File: config.mk
export PLATFORM = ihp-sg13g2
export DESIGN_NAME = spectrum_matrix_renderer
export DESIGN_NICKNAME = d
export VERILOG_FILES = /design/src/rtl/spectrum_matrix_renderer.sv
export SDC_FILE = /design/constraint.sdc
export NUM_CORES = 1
export LEC_CHECK = 0
export ABC_AREA = 1
export ABC_CLOCK_PERIOD_IN_PS = 5100
export BUFFER_PORTS_ARGS = -buffer_cell sg13g2_buf_2
export CORE_MARGIN = 20
export CORE_UTILIZATION = 43
export CTS_CLUSTER_SIZE = 6
export DETAILED_ROUTE_END_ITERATION = 10
export GPL_ROUTABILITY_DRIVEN = 0
export SLEW_MARGIN = 20
export SYNTH_ARGS = -nofsm -noshare
export SYNTH_HDL_FRONTEND = slang
export SYNTH_SLANG_ARGS = --single-unit
export TNS_END_PERCENT = 1
File: constraint.sdc
create_clock -name clk_50m -period 5.1 [get_ports clk_50m]
set_input_delay 1.02 -clock clk_50m [delete_from_list [all_inputs] [get_ports clk_50m]]
set_output_delay 1.02 -clock clk_50m [all_outputs]
set_load 0.01 [all_outputs]
File: src/rtl/spectrum_matrix_renderer.sv
// spectrum_matrix_renderer
// Reads one magnitude per band on each frame strobe and quantises it to a bar height of
// 0..HEIGHT. It then streams BANDS*HEIGHT GRB pixels column-major to a WS2812 driver,
// with a row colour gradient and global brightness applied. Odd columns can optionally
// be emitted top-to-bottom for serpentine wiring.
// Optional feature: define SPECTRUM_RENDER_PEAK_EN for peak-hold storage, the decay
// counter and bar+peak rendering (mode 2). When undefined, mode 2 renders as a plain bar.
module spectrum_matrix_renderer #(
  parameter int BANDS      = 32,
  parameter int HEIGHT     = 8,
  parameter int ADDR_W     = 5,
  parameter int MAG_W      = 16,
  parameter int SERPENTINE = 1,
  parameter int PEAK_DECAY = 4
) (
  input  logic              clk_50m,
  input  logic              rst,
  input  logic              spec_frame_stb,
  output logic [ADDR_W-1:0] spec_rd_addr,
  output logic              spec_rd_en,
  input  logic [MAG_W-1:0]  spec_rd_data,
  input  logic              spec_rd_data_valid,
  input  logic [1:0]        mode,
  input  logic [7:0]        brightness,
  output logic [23:0]       led_data,
  output logic              valid,
  output logic              start,
  input  logic              done_bit_in,
  input  logic              done_dz_in,
  output logic              busy,
  output logic [7:0]        drop_cnt
);
  localparam int LVL_W  = $clog2(HEIGHT + 1);
  localparam int ROW_W  = $clog2(HEIGHT);
  localparam int PROD_W = MAG_W + LVL_W;

  localparam logic [2:0] ST_IDLE    = 3'd0;
  localparam logic [2:0] ST_RD_REQ  = 3'd1;
  localparam logic [2:0] ST_RD_WAIT = 3'd2;
  localparam logic [2:0] ST_START   = 3'd3;
  localparam logic [2:0] ST_EMIT    = 3'd4;
  localparam logic [2:0] ST_WAIT_DZ = 3'd5;

  localparam logic [ADDR_W-1:0] LAST_COL = ADDR_W'(BANDS - 1);
  localparam logic [ROW_W-1:0]  LAST_ROW = ROW_W'(HEIGHT - 1);
  localparam logic [ROW_W-1:0]  ROW_HALF = ROW_W'(HEIGHT / 2);
  localparam logic [ROW_W-1:0]  ROW_3Q   = ROW_W'((3 * HEIGHT) / 4);

  if (BANDS < 2 || HEIGHT < 4 || (HEIGHT % 4) != 0 || PEAK_DECAY < 1 ||
      (1 << ADDR_W) < BANDS) begin : g_param_err
    $error("spectrum_matrix_renderer: illegal parameter combination");
  end

  logic [2:0]        r_state;
  logic [ADDR_W-1:0] r_band;
  logic [ADDR_W-1:0] r_col;
  logic [ROW_W-1:0]  r_row;
  logic [1:0]        r_mode;
  logic [7:0]        r_bright;
  logic              r_busy;
  logic              r_start;
  logic              r_rd_en;
  logic [ADDR_W-1:0] r_rd_addr;
  logic [23:0]       r_led;
  logic              r_valid;
  logic [7:0]        r_drop;
  logic [LVL_W-1:0]  r_level [BANDS];

  logic [LVL_W-1:0]  w_level;
  logic [ADDR_W-1:0] w_ncol;
  logic [ROW_W-1:0]  w_nrow;
  logic [ROW_W-1:0]  w_prow;
  logic              w_last;
  logic [23:0]       w_pix;

  // mag*(HEIGHT+1) never overflows PROD_W bits, so the top LVL_W bits are the level.
  assign w_level = LVL_W'((PROD_W'(spec_rd_data) * PROD_W'(HEIGHT + 1)) >> MAG_W);
  assign w_last  = (r_col == LAST_COL) && (r_row == LAST_ROW);

  // Brightness 255 means full scale, so a saturated channel reaches 0xFF.
  function automatic logic [7:0] f_scale(input logic [7:0] c, input logic [7:0] br);
    logic [15:0] p;
    p = {8'd0, c} * {8'd0, br};
    return (br == 8'hFF) ? c : 8'(p >> 8);
  endfunction

  // Index of the pixel to load next: pixel 0 from START, otherwise the successor of r_col/r_row.
  always_comb begin
    w_ncol = '0;
    w_nrow = '0;
    if (r_state == ST_EMIT) begin
      if (r_row == LAST_ROW) begin
        w_ncol = r_col + ADDR_W'(1);
      end else begin
        w_ncol = r_col;
        w_nrow = r_row + ROW_W'(1);
      end
    end
  end

  assign w_prow = (SERPENTINE != 0 && w_ncol[0]) ? (LAST_ROW - w_nrow) : w_nrow;

`ifdef SPECTRUM_RENDER_PEAK_EN
  localparam int FC_W = (PEAK_DECAY > 1) ? $clog2(PEAK_DECAY) : 1;

  logic [LVL_W-1:0] r_peak [BANDS];
  logic [FC_W-1:0]  r_fcnt;
  logic             w_tick;

  assign w_tick = (r_fcnt == FC_W'(PEAK_DECAY - 1));

  // Peak hold per band; decay is applied only in frames where the frame counter ticks.
  always_ff @(posedge clk_50m or posedge rst) begin
    if (rst) begin
      r_fcnt <= '0;
      for (int i = 0; i < BANDS; i++) r_peak[i] <= '0;
    end else if (r_state == ST_RD_WAIT && spec_rd_data_valid) begin
      if (w_level > r_peak[r_band]) begin
        r_peak[r_band] <= w_level;
      end else if (w_tick && r_peak[r_band] > w_level) begin
        r_peak[r_band] <= r_peak[r_band] - LVL_W'(1);
      end
      if (r_band == LAST_COL) r_fcnt <= w_tick ? '0 : r_fcnt + FC_W'(1);
    end
  end
`endif

  // Pixel colour for (w_ncol, w_prow): gradient base, lit mask, optional white peak, scaling.
  always_comb begin
    logic [LVL_W-1:0] lvl;
    logic [LVL_W-1:0] row_l;
    logic             lit;
    logic [7:0]       g;
    logic [7:0]       r;
    logic [7:0]       b;
    lvl   = r_level[w_ncol];
    row_l = LVL_W'(w_prow);
    lit   = (r_mode == 2'd1) ? ((lvl != '0) && (row_l + LVL_W'(1) == lvl)) : (row_l < lvl);
    b     = 8'h00;
    if (w_prow < ROW_HALF) begin
      g = 8'hFF;
      r = 8'h00;
    end else if (w_prow < ROW_3Q) begin
      g = 8'hFF;
      r = 8'hFF;
    end else begin
      g = 8'h00;
      r = 8'hFF;
    end
    if (!lit) begin
      g = 8'h00;
      r = 8'h00;
    end
`ifdef SPECTRUM_RENDER_PEAK_EN
    if (r_mode == 2'd2 && r_peak[w_ncol] > lvl && row_l + LVL_W'(1) == r_peak[w_ncol]) begin
      g = 8'hFF;
      r = 8'hFF;
      b = 8'hFF;
    end
`endif
    w_pix = {f_scale(g, r_bright), f_scale(r, r_bright), f_scale(b, r_bright)};
  end

  // Frame sequencer: band reads, start pulse, pixel handshake, wait for the driver's reset gap.
  always_ff @(posedge clk_50m or posedge rst) begin
    if (rst) begin
      r_state   <= ST_IDLE;
      r_band    <= '0;
      r_col     <= '0;
      r_row     <= '0;
      r_mode    <= '0;
      r_bright  <= '0;
      r_busy    <= 1'b0;
      r_start   <= 1'b0;
      r_rd_en   <= 1'b0;
      r_rd_addr <= '0;
      r_led     <= '0;
      r_valid   <= 1'b0;
      r_drop    <= '0;
      for (int i = 0; i < BANDS; i++) r_level[i] <= '0;
    end else begin
      r_rd_en <= 1'b0;
      if (spec_frame_stb && r_state != ST_IDLE && r_drop != 8'hFF) r_drop <= r_drop + 8'd1;
      case (r_state)
        ST_IDLE: begin
          if (spec_frame_stb) begin
            r_mode   <= mode;
            r_bright <= brightness;
            r_busy   <= 1'b1;
            r_band   <= '0;
            r_state  <= ST_RD_REQ;
          end
        end
        ST_RD_REQ: begin
          r_rd_addr <= r_band;
          r_rd_en   <= 1'b1;
          r_state   <= ST_RD_WAIT;
        end
        ST_RD_WAIT: begin
          if (spec_rd_data_valid) begin
            r_level[r_band] <= w_level;
            if (r_band == LAST_COL) begin
              r_start <= 1'b1;
              r_state <= ST_START;
            end else begin
              r_band  <= r_band + ADDR_W'(1);
              r_state <= ST_RD_REQ;
            end
          end
        end
        ST_START: begin
          // Pixel 0 is registered here so valid rises together with entry to EMIT.
          r_start <= 1'b0;
          r_led   <= w_pix;
          r_valid <= 1'b1;
          r_col   <= '0;
          r_row   <= '0;
          r_state <= ST_EMIT;
        end
        ST_EMIT: begin
          if (done_bit_in) begin
            if (w_last) begin
              r_valid <= 1'b0;
              r_state <= ST_WAIT_DZ;
            end else begin
              r_col <= w_ncol;
              r_row <= w_nrow;
              r_led <= w_pix;
            end
          end
        end
        ST_WAIT_DZ: begin
          if (done_dz_in) begin
            r_busy  <= 1'b0;
            r_state <= ST_IDLE;
          end
        end
        default: r_state <= ST_IDLE;
      endcase
    end
  end

  assign spec_rd_addr = r_rd_addr;
  assign spec_rd_en   = r_rd_en;
  assign led_data     = r_led;
  assign valid        = r_valid;
  assign start        = r_start;
  assign busy         = r_busy;
  assign drop_cnt     = r_drop;

endmodule

==> results_dict.tcl <==
set metrics [dict create \
    dieWidth_um 265 \
    fin_nets 1839 \
    crit_fanout 8 \
    fin_crit_ps 4470 \
    setup_violations 0 \
    dp_slack_ps 659 \
    post-cts-setup-buffer-count 0 \
    ant_nets 0 \
    cts_root_buf "buf_8" \
    ys_ff_latch 187 \
    grt_overflow 0 \
    dr_total_vias 10900 \
    cts_resized 0 \
    worstPathRequired_ps 5360 \
    synth.distinct_cells 34 \
    core-area_mm2 0.0493 \
    numCtsBuffers 49 \
    slew_headroom_pct 64.2 \
    max_stage_delay_ps 280 \
    path_clk_slew_ps 30 \
    fp-row-count 58 \
    grt_max_degree 17 \
    viasPerCell 6.03 \
    cts-htree-levels 5 \
    area_delta_synth_final_pct 9.86 \
    dieArea_mm2 0.0703 \
    arrival_ps 4730 \
    nWellTaps 0 \
    fmax_mhz 224 \
    violations "fanout limit" \
    cts_tree "done" \
    final.setup.tns_ps 0 \
    drv_fanout 1 \
    antenna_found_initial 0 \
    cp_slowest_cell "xnor2_1" \
    final_common_cell "nand2_1" \
    die_h_um 265 \
    ctsHoldBuffers 0 \
    clock_path_buffers 3 \
    drv_slew 0 \
    io_buffers 64 \
    cpMostUsedCell "nand2_2" \
    final_layout_size_suffix_gt1_share_pct 10.9 \
    clock_sinks 187 \
    layout_setup_ws_ps 635 \
    grt_usage_pct 8.37 \
    initial_utilization_pct 44.2 \
    first_global_vias 11100 \
    io_pins 73 \
    first_pass_iters 4 \
    wirelength_um 44600 \
    n_antenna_cell 0 \
    critPathLaunchType "flop" \
    critPathCaptureType "flop" \
    netlist_instances 1665 \
    cap_violations 0 \
    fin_crit_sh_pct 87.6 \
    clock_skew_ps 17.4 \
    hold_class "flop to flop" \
    yosysWarnings 1 \
    drc 0 \
    yosys_most_used_dff "dfrbpq_1" \
    clk_latency_ps 380 \
    dp_hpwl_um 34600 \
    syn_avg_cell_area_um2 13.1 \
    final_cell_mix "nand2_1 (424), o21ai_1 (188), dfrbpq_1 (187)" \
    crit_type "flop to flop" \
    rsz0062_at_grt "false" \
    drt_iter0_markers 473 \
    yosysSeqAreaShare_pct 42.1 \
    grt_pass1_wl_um 70300 \
    status "complete, but fails checks" \
    final_util_pct 48.6 \
    syn_area_mm2 0.0218 \
    post_drt_wl_per_cell_um 24.6 \
    hold_violations 0 \
    worst-slew-pin-transition_ps 897 \
]
synth_stat cells (17+ instances only):
library cell / n / area, µm²
nor2b_1: 27 / 245
nor2_1: 112 / 813
inv_1: 142 / 773
buf_1: 43 / 312
dfrbpq_1: 187 / 9160
nand2_1: 424 / 3080
nand3_1: 149 / 1350
nand2b_1: 73 / 662
nand2_2: 45 / 490
nor3_1: 25 / 227
xnor2_1: 48 / 697
a21oi_1: 84 / 762
o21ai_1: 188 / 1710
xor2_1: 17 / 247
worst paths after layout:
kind	startpoint	depth (start not counted)	slack (ps)	end
setup reg to reg	r_row[0]	42	630	led_data[22]
hold reg to reg	r_level[126]	2	290	r_level[126]
min in group asynchronous	rst	2	990	drop_cnt[6]
max in group asynchronous	rst	7	2930	r_level[91]
hold / removal	r_level[126]	2	290	r_level[126]
setup / recovery	r_row[0]	42	630	led_data[22]
metal layers:
| layer | track usage (%) | vias to the layer above | routed length [µm] |
|---|---|---|---|
| Metal1 | - | 5798 | - |
| Metal2 | 18.7 | 4944 | 21700 |
| Metal3 | 15.1 | 172 | 21800 |
| Metal4 | 0.0557 | 2 | 1080 |
| Metal5 | 0 | - | 3 |
stage by stage:
step	cells	instance area [µm²]	hold WS (ps)
after floorplan	1672	21800	266
after global placement	1756	22400	276
after detailed placement	1756	22400	280
after CTS	1810	23900	289
after global routing	1810	23900	300
final	1810	23900	285
final cells by class:
cell class,instances,area (µm²)
Timing Repair Buffer,155,1250
Inverter,149,831
Fill cell,2981,25300
Sequential cell,187,9160
Tie cell,8,58.1
Multi-Input combinational cell,1257,11100
Clock buffer,49,1500
Clock inverter,5,27.2
sequential cells by signal, summed over array words and instances (netlist names), 2 cells and up:
| signal | cells |
|---|---|
| r_level | 128 |
| r_bright | 8 |
| drop_cnt | 8 |
| led_data | 16 |
| r_band | 5 |
| r_row | 3 |
| spec_rd_addr | 5 |
| r_mode | 2 |
| r_col | 5 |
| r_state | 3 |
cells by family after synthesis:
group / Yosys count / synth area share (%)
other cells: 1 / 0.0333
mux: 4 / 0.333
xor+xnor: 65 / 4.33
buf+inv: 220 / 6.95
compound gates: 296 / 12.8
flops: 187 / 42.1
simple gates: 892 / 33.5
worst max-delay path, delay by kind of cell, from the launching register on:
kind            cells  cell delay (ps)
simple gates       34             2850
buf+inv             4              640
compound gates      3              370
xor+xnor            1              280
flops               1              200
Power is not shown: default switching activity piles up to over one toggle a cycle in this logic, so the estimate is an artifact.
